===== config.mk =====
export PLATFORM = asap7
export DESIGN_NAME = p20_time_set_ctrl
export DESIGN_NICKNAME = d
export VERILOG_FILES = /design/src/rtl/p20_time_set_ctrl.sv
export SDC_FILE = /design/constraint.sdc
export NUM_CORES = 1
export LEC_CHECK = 0
export BUFFER_PORTS_ARGS = -buffer_cell BUFx2_ASAP7_75t_R
export CORE_MARGIN = 1.2
export CORE_UTILIZATION = 65
export CORNER = BC
export CTS_CLUSTER_SIZE = 10
export DETAILED_ROUTE_END_ITERATION = 8
export PLACE_DENSITY = 0.86
export SKIP_CTS_REPAIR_TIMING = 1
export SLEW_MARGIN = 10
export SYNTH_ARGS = -nofsm -noshare
export SYNTH_HDL_FRONTEND = slang
export SYNTH_SLANG_ARGS = --single-unit

===== constraint.sdc =====
# times in ps, capacitances in fF
create_clock -name clk -period 360 [get_ports clk]
set_input_delay 18 -clock clk [delete_from_list [all_inputs] [get_ports clk]]
set_output_delay 18 -clock clk [all_outputs]
set_load 2 [all_outputs]

===== src/rtl/p20_time_set_ctrl.sv =====
// p20_time_set_ctrl: 24h clock set by two debounced buttons; TIME_SET_AUTOREPEAT_EN adds hold-to-repeat
module p20_time_set_ctrl #(
  parameter int TICK_DIV          = 25175000,
  parameter int DEBOUNCE_CYC      = 65536,
  parameter int REPEAT_DELAY_CYC  = 12587500,
  parameter int REPEAT_PERIOD_CYC = 3146875
) (
  input  logic       clk,
  input  logic       rst,
  input  logic       hour_btn,
  input  logic       minute_btn,
  output logic [4:0] hours,
  output logic [5:0] minutes,
  output logic [5:0] seconds,
  output logic       sec_tick,
  output logic       setting
);
  localparam int PW = $clog2(TICK_DIV + 1);
  localparam int DW = $clog2(DEBOUNCE_CYC + 1);
  // buttons are indexed [1]=hour, [0]=minute; pending flags are {hour, minute, tick}
  logic [1:0] s1_q, s1_d, s2_q, s2_d, db_q, db_d, dbp_q, dbp_d, rise, rep;
  logic [DW-1:0] dcnt_q [2];
  logic [DW-1:0] dcnt_d [2];
  logic [2:0] pend_q, pend_d, grant;
  logic [PW-1:0] presc_q, presc_d;
  logic [4:0] hours_q, hours_d;
  logic [5:0] minutes_q, minutes_d, seconds_q, seconds_d;
  logic tick_q, tick_d, wrap, s_wrap, m_wrap, h_wrap;
  // synchronize, debounce and detect the press edge of both buttons
  always_comb begin
    s1_d = {hour_btn, minute_btn};
    s2_d = s1_q;
    dbp_d = db_q;
    rise = db_q & ~dbp_q;
    for (int i = 0; i < 2; i++) begin
      dcnt_d[i] = (s2_q[i] == db_q[i] || dcnt_q[i] == DW'(DEBOUNCE_CYC - 1)) ? '0 : dcnt_q[i] + 1'b1;
      db_d[i] = (s2_q[i] != db_q[i] && dcnt_q[i] == DW'(DEBOUNCE_CYC - 1)) ? s2_q[i] : db_q[i];
    end
  end
  // grant one pending source per cycle (tick > minute > hour) and apply its update
  always_comb begin
    grant = pend_q[0] ? 3'b001 : pend_q[1] ? 3'b010 : pend_q[2] ? 3'b100 : 3'b000;
    wrap = presc_q == PW'(TICK_DIV - 1);
    s_wrap = seconds_q == 6'd59;
    m_wrap = minutes_q == 6'd59;
    h_wrap = hours_q == 5'd23;
    presc_d = (grant[1] || wrap) ? '0 : presc_q + 1'b1;
    pend_d = (pend_q & ~grant) | {rise | rep, wrap};
    seconds_d = grant[0] ? (s_wrap ? '0 : seconds_q + 6'd1) : grant[1] ? '0 : seconds_q;
    minutes_d = (grant[1] || (grant[0] && s_wrap)) ? (m_wrap ? '0 : minutes_q + 6'd1) : minutes_q;
    hours_d = (grant[2] || (grant[0] && s_wrap && m_wrap)) ? (h_wrap ? '0 : hours_q + 5'd1) : hours_q;
    tick_d = grant[0];
  end
  // state registers, all cleared by synchronous reset
  always_ff @(posedge clk) begin
    if (rst) begin
      s1_q <= '0;
      s2_q <= '0;
      db_q <= '0;
      dbp_q <= '0;
      dcnt_q <= '{default: '0};
      pend_q <= '0;
      presc_q <= '0;
      hours_q <= '0;
      minutes_q <= '0;
      seconds_q <= '0;
      tick_q <= 1'b0;
    end else begin
      s1_q <= s1_d;
      s2_q <= s2_d;
      db_q <= db_d;
      dbp_q <= dbp_d;
      dcnt_q <= dcnt_d;
      pend_q <= pend_d;
      presc_q <= presc_d;
      hours_q <= hours_d;
      minutes_q <= minutes_d;
      seconds_q <= seconds_d;
      tick_q <= tick_d;
    end
  end
`ifdef TIME_SET_AUTOREPEAT_EN
  localparam int RMAX = REPEAT_DELAY_CYC > REPEAT_PERIOD_CYC ? REPEAT_DELAY_CYC : REPEAT_PERIOD_CYC;
  localparam int RW = $clog2(RMAX + 1);
  logic [RW-1:0] rcnt_q [2];
  logic [RW-1:0] rcnt_d [2];
  logic [1:0] first_q, first_d;
  // while held, re-request after the initial delay and then every period
  always_comb begin
    for (int i = 0; i < 2; i++) begin
      rep[i] = db_q[i] & ~rise[i] & (rcnt_q[i] == (first_q[i] ? RW'(REPEAT_DELAY_CYC - 1) : RW'(REPEAT_PERIOD_CYC - 1)));
      rcnt_d[i] = (rise[i] || rep[i]) ? '0 : db_q[i] ? rcnt_q[i] + 1'b1 : rcnt_q[i];
      first_d[i] = rise[i] | (first_q[i] & ~rep[i]);
    end
  end
  // repeat counter registers
  always_ff @(posedge clk) begin
    if (rst) begin
      rcnt_q <= '{default: '0};
      first_q <= '0;
    end else begin
      rcnt_q <= rcnt_d;
      first_q <= first_d;
    end
  end
`else
  assign rep = '0;
`endif
  assign hours = hours_q;
  assign minutes = minutes_q;
  assign seconds = seconds_q;
  assign sec_tick = tick_q;
  assign setting = |db_q;
endmodule


[After elaboration in Yosys (flattened, before gate mapping)]
Index checks and enable logic that the tools add are counted.
Operators by class
  add/subtract/negate cells: 6
  equality and inequality tests: 10
  mux-type cells: 8
  bitwise logic cells: 5
  reductions and logical operators: 14
Operator list (number)
  17-bit by 1-bit adder with 17-bit output, second input constant: 2
  17-bit by 16-bit == test with 1-bit output, second input constant: 2
  25-bit by 1-bit adder with 25-bit output, second input constant: 1
  25-bit == test, second input constant: 1
  6-bit two-way mux: 4
  6-bit by 1-bit adder with 6-bit output, second input constant: 2
  6-bit == test, second input constant: 2
  3-bit two-way mux: 3
  2-bit OR reduction: 4
  5-bit by 1-bit adder with 5-bit output, second input constant: 1
  5-bit == test, second input constant: 1
  1-bit logical OR: 5
  5-bit two-way mux: 1
  1-bit logical AND: 4
  3-bit bitwise AND: 1
  3-bit inverter: 1
  3-bit OR: 1
  2-bit bitwise AND: 1
  1-bit == test: 2
  1-bit != test: 2
  2-bit inverter: 1
  2-bit nonzero test: 1
Word-level totals
  bits in registers: 88
  bits of input ports: 4
  output and inout port bits: 19
  word-level logic and storage cells: 56

[Depth between registers and ports, before layout]
Gate-level depths: netlist of run 1.
  word-level depth: 6
  gate-level depth with buffers: 6
  depth with buffers taken out: 5

[Least setup slack after synthesis of run 1]
Ideal clock, no wire load.
  path type: flip-flop to flip-flop
  start: reg dcnt_q[0] (netlist bit)
  end: reg dcnt_q[15] (netlist bit)
  library setup time: 15.0 ps
  arrival: 209.8 ps
  path slack: 135.2 ps
  stages on the path, launching flop included: 6
  buffers on the path: 0
  path through: DFFHQNx1 -> OR5x2 -> OR5x1 -> OR4x1 -> XOR2x2 -> AND2x2
Between the ends
  longest elaborated chain between the ends: 3
  elaborated cells between the ends (all ways): 4
Ends and longest elaborated chain
  from (decl): line 22  | logic [DW-1:0] dcnt_q [2];
  from (signal assigned): line 73  | dcnt_q <= dcnt_d;
  branches (longest 3 deep; another with 17-bit by 1-bit adder with 17-bit output)
Several ways; the timed one is not identified.
A chain may end at the register's enable or synchronous reset.

[Worst setup path in the final report of run 1]
  start: reg presc_q[6]
  end: reg presc_q[22]
Between the ends
  longest elaborated chain between the ends: 3
  elaborated cells between the ends (all ways): 4
Ends and longest elaborated chain
  from (decl): line 25  | logic [PW-1:0] presc_q, presc_d;
  from (signal assigned): line 75  | presc_q <= presc_d;
  branches (longest 3 deep; another with 25-bit by 1-bit adder with 25-bit output)
Several ways; the timed one is not identified.

==> metrics.txt, run 1 <==
# TYPE chip_impl_metric gauge
chip_impl_metric{name="dieWidth",unit="microns"} 11.58
chip_impl_metric{name="vdd_ir_drop_max",unit="mV"} 4.246
chip_impl_metric{name="mappedNetlistNets",unit=""} 399
chip_impl_metric{name="die_area",unit="sq um"} 134.1
chip_impl_metric{name="grt.total_usage",unit="%"} 7.181
chip_impl_metric{name="hold_violations",unit=""} 0
chip_impl_metric{name="max-clock-path-buffers",unit=""} 2
chip_impl_metric{name="setup_tns",unit="ps"} 0
chip_impl_metric{name="floorplan.die.height",unit="microns"} 11.58
chip_impl_info{name="setup_repair_after_global_routing_missed_its_margin",value="false"} 1
chip_impl_metric{name="ant_nets",unit=""} 0
chip_impl_metric{name="synth_top_area_share",unit="%"} 46.86
chip_impl_metric{name="ff_latch_count_synth",unit=""} 88
chip_impl_metric{name="max_freq",unit="MHz"} 4076
chip_impl_metric{name="cts_buffer_count",unit=""} 9
chip_impl_metric{name="num_vias",unit=""} 3474
chip_impl_info{name="worst_setup_path_start_kind",value="flop"} 1
chip_impl_metric{name="layout-drive-gt1-share",unit="%"} 31.55
chip_impl_metric{name="tritoncts_num_sinks",unit=""} 88
chip_impl_info{name="clk_root_buffer_cell",value="BUFx2_ASAP7_75t_R"} 1
chip_impl_metric{name="pin_count_of_the_biggest_net_entering_global_routing",unit=""} 26
chip_impl_metric{name="tightest_slew",unit="ps"} 74.59
chip_impl_metric{name="routed_via_density",unit=""} 6.990
chip_impl_metric{name="power.leakage",unit="nW"} 37.00
chip_impl_metric{name="post-route-cell-area",unit="sq um"} 59.52
chip_impl_metric{name="hpwl",unit="microns"} 546.8
chip_impl_metric{name="reg_clk_slew_reported_paths",unit="ps"} 34
chip_impl_metric{name="critical_path_peak_fanout",unit=""} 13
chip_impl_metric{name="cp.arrival",unit="ps"} 285
chip_impl_metric{name="io_pins",unit=""} 23
chip_impl_metric{name="report.final.setup_viol",unit=""} 0
chip_impl_metric{name="grt_pass1_vias",unit=""} 3226
chip_impl_metric{name="route.detailed.wl_per_inst",unit="microns"} 1.561
chip_impl_metric{name="start_util",unit="%"} 67.35
chip_impl_metric{name="power-per-cell-area",unit="nW/um^2"} 9765
chip_impl_metric{name="drt_iter0_markers",unit=""} 43
chip_impl_metric{name="synthToLayoutAreaGrowth",unit="%"} 8.680
chip_impl_metric{name="warnings_from_yosys",unit=""} 1
chip_impl_metric{name="seq_area_frac_synth",unit="%"} 46.86
chip_impl_metric{name="globalRouteOverflowTotal",unit=""} 0
chip_impl_metric{name="htree_levels",unit=""} 3
chip_impl_metric{name="layout.core_utilization",unit="%"} 73.19
chip_impl_metric{name="clock-skew-final",unit="ps"} 6.007
chip_impl_metric{name="regToRegSetupSlack",unit="ps"} 115
chip_impl_metric{name="final_wtd_congestion",unit=""} 0.5094
chip_impl_metric{name="totalWireLength",unit="microns"} 776
chip_impl_metric{name="yosys_cell_types",unit=""} 31
chip_impl_metric{name="buffer_ports.inserted",unit=""} 22
chip_impl_metric{name="relSlewSlack",unit="%"} 76.69
chip_impl_info{name="synth_top_area_cell",value="DFFHQNx1_ASAP7_75t_R"} 1
chip_impl_metric{name="clkLatencyLatePin",unit="ps"} 50
chip_impl_metric{name="netlist_instances",unit=""} 395
chip_impl_metric{name="floorplan.core_area",unit="sq um"} 81.31
chip_impl_metric{name="timing.final.crit_period",unit="ps"} 245.3
chip_impl_info{name="post_synth_main_area_contributors",value="DFFHQNx1_ASAP7_75t_R (47%), NAND2x1_ASAP7_75t_R (6.7%), AND3x1_ASAP7_75t_R (5.4%)"} 1
chip_impl_metric{name="nFillCells",unit=""} 393
chip_impl_metric{name="avgSynthCellArea",unit="sq um"} 0.1386
chip_impl_info{name="cts_tree",value="built"} 1
chip_impl_info{name="setup.worst_path.class",value="reg2reg"} 1
chip_impl_metric{name="synth.cell_area",unit="sq um"} 54.76
chip_impl_metric{name="final_net_count",unit=""} 430
chip_impl_info{name="outcome",value="finished, final reports clean"} 1
chip_impl_metric{name="grt_pass1_wl",unit="mm"} 1.311
chip_impl_metric{name="drt-pass1-iter-count",unit=""} 2
chip_impl_metric{name="critPathRequiredTime",unit="ps"} 400
chip_impl_metric{name="antennaDiodeCount",unit=""} 0
chip_impl_metric{name="drc",unit=""} 0
chip_impl_metric{name="postPlaceCellArea",unit="sq um"} 57.61
chip_impl_info{name="min_path_type",value="in2reg"} 1
chip_impl_info{name="crit_path_end_kind",value="flop"} 1
chip_impl_metric{name="report.final.slew_viol_count",unit=""} 0
chip_impl_metric{name="placement_rows",unit=""} 33
chip_impl_metric{name="period_share",unit="%"} 68.15
chip_impl_metric{name="max_cap_violations",unit=""} 0
[kinds of logic after synthesis]
logic type | synth area share (%)
simple gates | 36.66
flops | 46.86
buf+inv | 3.647
compound gates | 7.561
xor+xnor | 5.272
[final timing paths]
| path | to | start | depth (start not counted) |
|---|---|---|---|
| worst max-delay path | presc_q[22] | presc_q[6] | 5 |
| worst min-delay path | minutes[5] | rst | 3 |
| worst max register to register | presc_q[22] | presc_q[6] | 5 |
| worst min register to register | s2_q[0] | s1_q[0] | 1 |
[Yosys cell counts]
cell type / number
DFFHQNx1_ASAP7_75t_R: 88
NAND2x1_ASAP7_75t_R: 42
AND3x1_ASAP7_75t_R: 34
INVx1_ASAP7_75t_R: 30
OR3x1_ASAP7_75t_R: 29
OR4x1_ASAP7_75t_R: 22
AND2x2_ASAP7_75t_R: 18
AND3x2_ASAP7_75t_R: 18
OAI21x1_ASAP7_75t_R: 16
OR2x2_ASAP7_75t_R: 15
XOR2x2_ASAP7_75t_R: 11
NOR2x1_ASAP7_75t_R: 10
BUFx2_ASAP7_75t_R: 7
XNOR2x2_ASAP7_75t_R: 7
AO21x1_ASAP7_75t_R: 6
OR5x1_ASAP7_75t_R: 6
OA211x2_ASAP7_75t_R: 5
AOI21x1_ASAP7_75t_R: 4
AND4x1_ASAP7_75t_R: 3
OA21x2_ASAP7_75t_R: 3
OR2x4_ASAP7_75t_R: 3
OR4x2_ASAP7_75t_R: 3
OR5x2_ASAP7_75t_R: 3
AND2x4_ASAP7_75t_R: 2
AND5x1_ASAP7_75t_R: 2
BUFx3_ASAP7_75t_R: 2
OR3x4_ASAP7_75t_R: 2
AO22x1_ASAP7_75t_R: 1
AO32x1_ASAP7_75t_R: 1
NAND3x1_ASAP7_75t_R: 1
OA22x2_ASAP7_75t_R: 1
[layout by cell type, fill, tap and decap left out, drive strengths merged, types with 10 or more instances in the layout]
| master | Yosys | layout |
|---|---|---|
| INV | 30 | 34 |
| OR3 | 31 | 31 |
| AND2 | 20 | 20 |
| NOR2 | 10 | 10 |
| BUF | 9 | 41 |
| XOR2 | 11 | 11 |
| OR2 | 18 | 18 |
| OAI21 | 16 | 16 |
| NAND2 | 42 | 42 |
| AND3 | 52 | 52 |
| DFFHQN | 88 | 88 |
| OR4 | 25 | 25 |
[routing by layer]
layer	GRT usage (%)	up-vias	wire length (microns)
M1	-	1430	-
M2	15.99	1857	311
M3	14.29	161	389
M4	3.195	26	58
M5	1.618	0	16
M6	0	0	0
M7	0	-	0
[cell type report]
cell class	count	area [sq um]	area share, %
well taps	66	1.925	3.234
repair buffers	29	2.114	3.552
inverters	30	1.312	2.205
multi-input cells	268	27.10	45.54
clock buffers	12	1.079	1.813
clock inverters	4	0.3208	0.5390
flip-flops and latches	88	25.66	43.12
[report_power, final]
part	switching (mW)	internal, mW	total (mW)
registers	0.00230	0.368	0.371
clock network	0.127	0.0698	0.197
logic	0.00706	0.00650	0.0136
total	0.137	0.445	0.581
[metrics by stage]
step	hold slack (ps)	std cells	power [mW]	worst slack [ps]
finish	3.714	497	0.5812	114.7
floorplan	20.15	395	0.3964	135.2
detailed placement	32.31	474	0.3973	114.2
CTS	-21.56	490	0.5812	114.7
global route	2.492	497	0.5948	106.4
global placement	32.58	474	0.3971	118.2
[sequential cells by signal (all words and copies together) (netlist names)]
register  cells
s1_q          2
hours         5
presc_q      25
seconds       6
s2_q          2
sec_tick      1
dcnt_q       34
minutes       6
dbp_q         2
db_q          2
pend_q        3
[critical path, stage by stage (launching register included)]
cell	delay [ps]
DFFHQNx1_ASAP7_75t_R	53
OR4x1_ASAP7_75t_R	42
OR5x1_ASAP7_75t_R	63
OR4x1_ASAP7_75t_R	41
XNOR2x2_ASAP7_75t_R	24
AND2x2_ASAP7_75t_R	14
(Power assumes the default switching activity.)
==> run 2: changes to the inputs <==
Settings changed: CORE_UTILIZATION 65 to 60, PLACE_DENSITY 0.86 to 0.8.
Clock period 360 ps to 235 ps, I/O delays scaled along.
==> run 2 against run 1 <==
Critical path depth stayed put. Via count fell by 0.60%. Combinational power grew 100%. Largest cell class unchanged.
==> metrics.txt, run 2 (synthesized netlist as in run 1, its figures left out) <==
# TYPE chip_impl_metric gauge
chip_impl_metric{name="power-per-cell-area",unit="nW/um^2"} 14940
chip_impl_info{name="critical_path.top_delay_family",value="simple AND/OR/NAND/NOR gates"} 1
chip_impl_info{name="worst_r2r_startpoint",value="dcnt_q[2]"} 1
chip_impl_metric{name="floorplan.die.height",unit="microns"} 11.95
chip_impl_metric{name="hold_violations",unit=""} 0
chip_impl_info{name="timing_endpoint_of_the_critical_path",value="db_q[1]"} 1
chip_impl_metric{name="dieWidth",unit="microns"} 11.95
chip_impl_metric{name="placement_rows",unit=""} 34
chip_impl_info{name="max_flop_register",value="dcnt_q"} 1
chip_impl_metric{name="globalRouteOverflowTotal",unit=""} 0
chip_impl_metric{name="final_net_count",unit=""} 452
chip_impl_metric{name="relSlewSlack",unit="%"} 78.39
chip_impl_info{name="setup.worst_path.class",value="reg2reg"} 1
chip_impl_info{name="outcome",value="finished, final reports clean"} 1
chip_impl_info{name="rr_endpoint",value="db_q[1]"} 1
chip_impl_info{name="layout_common_cells",value="DFFHQNx1_ASAP7_75t_R (88), NAND2x1_ASAP7_75t_R (42), BUFx2_ASAP7_75t_R (39)"} 1
chip_impl_info{name="crit_path_end_kind",value="flop"} 1
chip_impl_metric{name="buffer_ports.inserted",unit=""} 22
chip_impl_metric{name="die_area",unit="sq um"} 142.9
chip_impl_metric{name="drt_iter0_markers",unit=""} 59
chip_impl_metric{name="layout.cells.non_filler",unit=""} 521
chip_impl_metric{name="clkLatencyLatePin",unit="ps"} 49
chip_impl_metric{name="nFillCells",unit=""} 443
chip_impl_metric{name="worst-path-stages",unit=""} 5
chip_impl_metric{name="grt.total_usage",unit="%"} 7.330
chip_impl_metric{name="layout.area.seq",unit="sq um"} 25.66
chip_impl_metric{name="rr_worst_depth",unit=""} 5
chip_impl_info{name="layout.cells.most_common",value="DFFHQNx1_ASAP7_75t_R"} 1
chip_impl_metric{name="cts_buffer_count",unit=""} 9
chip_impl_metric{name="report.final.setup_viol",unit=""} 0
chip_impl_metric{name="floorplan.core_area",unit="sq um"} 87.25
chip_impl_metric{name="tightest_slew",unit="ps"} 69.14
chip_impl_metric{name="grt_pass1_vias",unit=""} 3380
chip_impl_metric{name="report.final.slew_viol_count",unit=""} 0
chip_impl_info{name="setup_repair_after_global_routing_missed_its_margin",value="false"} 1
chip_impl_metric{name="io_pins",unit=""} 23
chip_impl_metric{name="vdd_ir_drop_max",unit="mV"} 5.161
chip_impl_info{name="critPathSlowestCell",value="DFFHQNx1_ASAP7_75t_R"} 1
chip_impl_metric{name="clock-skew-final",unit="ps"} 4.785
chip_impl_metric{name="max_cap_violations",unit=""} 0
chip_impl_info{name="worst_setup_path_start_kind",value="flop"} 1
chip_impl_metric{name="critical_path_peak_fanout",unit=""} 6
chip_impl_metric{name="synthToLayoutAreaGrowth",unit="%"} 12.62
chip_impl_metric{name="start_util",unit="%"} 62.77
chip_impl_metric{name="max_freq",unit="MHz"} 4550
chip_impl_metric{name="reg_clk_slew_reported_paths",unit="ps"} 30
chip_impl_metric{name="max-clock-path-buffers",unit=""} 2
chip_impl_metric{name="pin_count_of_the_biggest_net_entering_global_routing",unit=""} 18
chip_impl_metric{name="cp.arrival",unit="ps"} 260
chip_impl_metric{name="num_vias",unit=""} 3453
chip_impl_metric{name="regToRegSetupSlack",unit="ps"} 15
chip_impl_metric{name="ant_nets",unit=""} 0
chip_impl_metric{name="totalWireLength",unit="microns"} 795
chip_impl_metric{name="grt_pass1_wl",unit="mm"} 1.389
chip_impl_metric{name="power.leakage",unit="nW"} 40.19
chip_impl_info{name="cell_breakdown_of_the_critical_path",value="OR5x2, OR5x1, OR4x2, OR3x1, NAND2x1"} 1
chip_impl_metric{name="tritoncts_num_sinks",unit=""} 88
chip_impl_metric{name="period_share",unit="%"} 93.52
chip_impl_info{name="clk_root_buffer_cell",value="BUFx2_ASAP7_75t_R"} 1
chip_impl_metric{name="timing.final.crit_period",unit="ps"} 219.8
chip_impl_metric{name="number_of_flip_flops_under_the_largest_register_name",unit=""} 34
chip_impl_metric{name="layout-drive-gt1-share",unit="%"} 34.88
chip_impl_metric{name="critical_path.max_stage_delay",unit="ps"} 47
chip_impl_metric{name="dp.cells",unit=""} 498
chip_impl_metric{name="routed_via_density",unit=""} 6.628
chip_impl_metric{name="multi_input_area",unit="sq um"} 27.10
chip_impl_metric{name="critPathRequiredTime",unit="ps"} 275
chip_impl_info{name="cts_tree",value="built"} 1
chip_impl_info{name="reg.largest.list",value="dcnt_q x34, presc_q x25"} 1
chip_impl_metric{name="htree_levels",unit=""} 3
chip_impl_metric{name="hpwl",unit="microns"} 586.3
chip_impl_metric{name="route.detailed.wl_per_inst",unit="microns"} 1.526
chip_impl_info{name="min_path_type",value="in2reg"} 1
chip_impl_metric{name="drc",unit=""} 0
chip_impl_metric{name="setup_tns",unit="ps"} 0
chip_impl_metric{name="antennaDiodeCount",unit=""} 0
chip_impl_metric{name="critical_path_buf_inv_count",unit=""} 0
chip_impl_metric{name="drt-pass1-iter-count",unit=""} 4
chip_impl_metric{name="final_wtd_congestion",unit=""} 0.5100
chip_impl_info{name="timing.critical_path.from",value="dcnt_q[2]"} 1
==> run 2: cell count changes in the layout (fill, tap and decap cells not counted) <==
cell | previous run | this run
BUFx3_ASAP7_75t_R | 0 | 22
INVx3_ASAP7_75t_R | 3 | 2
INVx6_ASAP7_75t_R | 0 | 1
INVx5_ASAP7_75t_R | 1 | 0
BUFx12_ASAP7_75t_R | 1 | 2
==> run 2: final cells by class <==
type | instances | share of cell area (%)
clock inverters | 3 | 0.4255
well taps | 68 | 3.215
repair buffers | 51 | 6.548
inverters | 30 | 2.128
multi-input cells | 268 | 43.95
flip-flops and latches | 88 | 41.61
clock buffers | 13 | 2.128
==> run 2: metrics by stage <==
step	util [%]	cell area [sq um]	hold slack, ps	power [mW]	worst slack [ps]
CTS	70.10	61.16	-29.87	0.9233	15.33
global route	70.69	61.67	4.170	0.9402	8.004
global placement	68.30	59.59	26.47	0.6130	15.77
finish	70.69	61.67	5.060	0.9215	15.22
floorplan	-	54.76	13.90	0.6072	10.21
detailed placement	68.30	59.59	26.53	0.6133	14.00
==> run 2: worst min-delay path, stage by stage <==
cell	delay [ps]
BUFx2_ASAP7_75t_R	10
BUFx2_ASAP7_75t_R	13
BUFx3_ASAP7_75t_R	22
AOI21x1_ASAP7_75t_R	8
==> run 2: worst min path at each step <==
stage	start	endpoint	slack [ps]	cells after the start
CTS	hour_btn	s1_q[1]	-30	2
finish	rst	seconds[3]	5	4
detailed placement	minute_btn	s1_q[0]	27	2
global placement	hour_btn	s1_q[1]	26	2
floorplan	minute_btn	s1_q[0]	14	1
global route	rst	seconds[3]	4	4
==> run 2: power by group <==
| part | internal [mW] | switching [mW] |
|---|---|---|
| Clock | 0.134 | 0.195 |
| Sequential | 0.564 | 0.00169 |
| Combinational | 0.0136 | 0.0137 |
==> run 2: metal layers <==
layer | routed length (microns) | up-vias | track usage (%)
M7 | 0 | - | 0
M6 | 0 | 0 | 0
M5 | 17 | 0 | 1.803
M4 | 49 | 21 | 3.005
M3 | 386 | 90 | 14.64
M2 | 342 | 1868 | 16.35
M1 | - | 1474 | -
==> run 3: changes to the inputs <==
Settings changed: CORE_UTILIZATION 60 to 50, PLACE_DENSITY 0.8 to 0.69.
==> run 3 against run 2 <==
Worst hold slack got worse by 1.8 ps. Sequential share of layout area shrank 0.22 points. Largest cell class unchanged. Sequential power about the same. Critical path type unchanged. Worst setup slack lost 3.2 ps. Maximum frequency decreased by 1.4%. Register-to-register slack worse by 3 ps.
==> metrics.txt, run 3 (synthesized netlist as in run 1, its figures left out) <==
# TYPE chip_impl_metric gauge
chip_impl_info{name="outcome",value="finished, final reports clean"} 1
chip_impl_metric{name="grt_pass1_vias",unit=""} 3282
chip_impl_metric{name="grt.total_usage",unit="%"} 6.363
chip_impl_info{name="reg.largest.list",value="dcnt_q x34, presc_q x25"} 1
chip_impl_metric{name="route.detailed.wl_per_inst",unit="microns"} 1.540
chip_impl_metric{name="antennaDiodeCount",unit=""} 0
chip_impl_metric{name="floorplan.core_area",unit="sq um"} 106.9
chip_impl_metric{name="relSlewSlack",unit="%"} 77.82
chip_impl_metric{name="multi_input_area",unit="sq um"} 27.10
chip_impl_metric{name="report.final.slew_viol_count",unit=""} 0
chip_impl_info{name="cts_tree",value="built"} 1
chip_impl_metric{name="drt_iter0_markers",unit=""} 69
chip_impl_metric{name="power-per-cell-area",unit="nW/um^2"} 15080
chip_impl_metric{name="max_freq",unit="MHz"} 4485
chip_impl_metric{name="placement_rows",unit=""} 38
chip_impl_metric{name="grt_pass1_wl",unit="mm"} 1.408
chip_impl_metric{name="htree_levels",unit=""} 3
chip_impl_metric{name="power.leakage",unit="nW"} 40.43
chip_impl_metric{name="clkLatencyLatePin",unit="ps"} 49
chip_impl_metric{name="floorplan.die.height",unit="microns"} 12.87
chip_impl_info{name="clk_root_buffer_cell",value="BUFx2_ASAP7_75t_R"} 1
chip_impl_metric{name="nFillCells",unit=""} 573
chip_impl_metric{name="report.final.setup_viol",unit=""} 0
chip_impl_metric{name="m4_length",unit="microns"} 44
chip_impl_metric{name="totalWireLength",unit="microns"} 813
chip_impl_metric{name="route.m3.wl",unit="microns"} 388
chip_impl_metric{name="setup_tns",unit="ps"} 0
chip_impl_metric{name="drc",unit=""} 0
chip_impl_info{name="worst_setup_path_start_kind",value="flop"} 1
chip_impl_info{name="setup.worst_path.class",value="reg2reg"} 1
chip_impl_metric{name="critPathRequiredTime",unit="ps"} 275
chip_impl_metric{name="cp.arrival",unit="ps"} 263
chip_impl_metric{name="critical_path_peak_fanout",unit=""} 11
chip_impl_info{name="min_path_type",value="in2reg"} 1
chip_impl_info{name="layout.cells.most_common",value="DFFHQNx1_ASAP7_75t_R"} 1
chip_impl_metric{name="final_net_count",unit=""} 452
chip_impl_metric{name="final.hold.worst_slack",unit="ps"} 3.218
chip_impl_metric{name="die_area",unit="sq um"} 165.5
chip_impl_metric{name="synthToLayoutAreaGrowth",unit="%"} 13.23
chip_impl_metric{name="vdd_ir_drop_max",unit="mV"} 5.897
chip_impl_metric{name="io_pins",unit=""} 23
chip_impl_metric{name="routed_via_density",unit=""} 6.638
chip_impl_metric{name="tritoncts_num_sinks",unit=""} 88
chip_impl_metric{name="reg_clk_slew_reported_paths",unit="ps"} 30
chip_impl_metric{name="final_wtd_congestion",unit=""} 0.5069
chip_impl_metric{name="drt-pass1-iter-count",unit=""} 3
chip_impl_metric{name="layout.area.seq",unit="sq um"} 25.66
chip_impl_metric{name="globalRouteOverflowTotal",unit=""} 0
chip_impl_info{name="crit_path_end_kind",value="flop"} 1
chip_impl_info{name="layout_common_cells",value="DFFHQNx1_ASAP7_75t_R (88), NAND2x1_ASAP7_75t_R (42), BUFx2_ASAP7_75t_R (39)"} 1
chip_impl_metric{name="ant_nets",unit=""} 0
chip_impl_metric{name="start_util",unit="%"} 51.21
chip_impl_info{name="setup_repair_after_global_routing_missed_its_margin",value="false"} 1
chip_impl_info{name="max_flop_register",value="dcnt_q"} 1
chip_impl_metric{name="hold_violations",unit=""} 0
chip_impl_metric{name="number_of_flip_flops_under_the_largest_register_name",unit=""} 34
chip_impl_metric{name="cts_buffer_count",unit=""} 9
chip_impl_metric{name="max_cap_violations",unit=""} 0
chip_impl_metric{name="layout-drive-gt1-share",unit="%"} 34.73
chip_impl_metric{name="pin_count_of_the_biggest_net_entering_global_routing",unit=""} 18
chip_impl_metric{name="dieWidth",unit="microns"} 12.87
chip_impl_metric{name="max-clock-path-buffers",unit=""} 2
chip_impl_metric{name="hpwl",unit="microns"} 584.3
chip_impl_metric{name="clock-skew-final",unit="ps"} 4.791
chip_impl_metric{name="route.layer.m2.wl",unit="microns"} 358
chip_impl_metric{name="buffer_ports.inserted",unit=""} 22
chip_impl_metric{name="tightest_slew",unit="ps"} 70.96
chip_impl_metric{name="num_vias",unit=""} 3505
chip_impl_metric{name="timing.final.crit_period",unit="ps"} 223.0
chip_impl_metric{name="period_share",unit="%"} 94.89
## run 3: through the flow
stage	cells	instance area, sq um	util (%)	setup WS (ps)	power, mW
finish	528	62.01	57.99	12.02	0.9348
global route	528	62.01	57.99	7.708	0.9580
CTS	521	61.50	57.51	13.48	0.9373
detailed placement	506	59.88	56.00	13.75	0.6132
global placement	506	59.88	56.00	14.89	0.6131
floorplan	395	54.76	-	10.21	0.6072
## run 3: metal layers
metal,vias up,GRT usage (%),share of wire [%]
M1,1473,-,-
M2,1889,14.65,44
M3,114,11.88,48
M4,29,2.504,5.4
M5,0,2.257,2.7
M6,0,0,0
M7,-,0,0
## run 3: final cells by class
type                       instances  area share (%)
clock buffer                      14           2.492
timing repair buffer              51           6.607
clock inverter                     1          0.1176
sequential                        88           41.38
tap                               76           3.574
multi-input combinational        268           43.71
inverter                          30           2.116
## run 3: worst paths after layout
path / cells after the start / slack [ps] / start / end
setup reg to reg: 5 / 12 / presc_q[4] / presc_q[22]
hold / removal: 4 / 3 / rst / seconds[1]
setup / recovery: 5 / 12 / presc_q[4] / presc_q[22]
hold reg to reg: 1 / 35 / s1_q[0] / s2_q[0]
## run 3: critical path, stage by stage (launching register included)
cell and delay (ps):
DFFHQNx1_ASAP7_75t_R 42, OR5x1_ASAP7_75t_R 36, OR5x1_ASAP7_75t_R 58, OR4x1_ASAP7_75t_R 41
XNOR2x2_ASAP7_75t_R 24, AND2x2_ASAP7_75t_R 14
## run 3: where the power goes
group	internal, mW	leakage, nW	switching (mW)
clock	0.155	1.26	0.186
combinational	0.0136	24.7	0.0136
sequential	0.564	14.5	0.00173
total	0.733	40.4	0.202
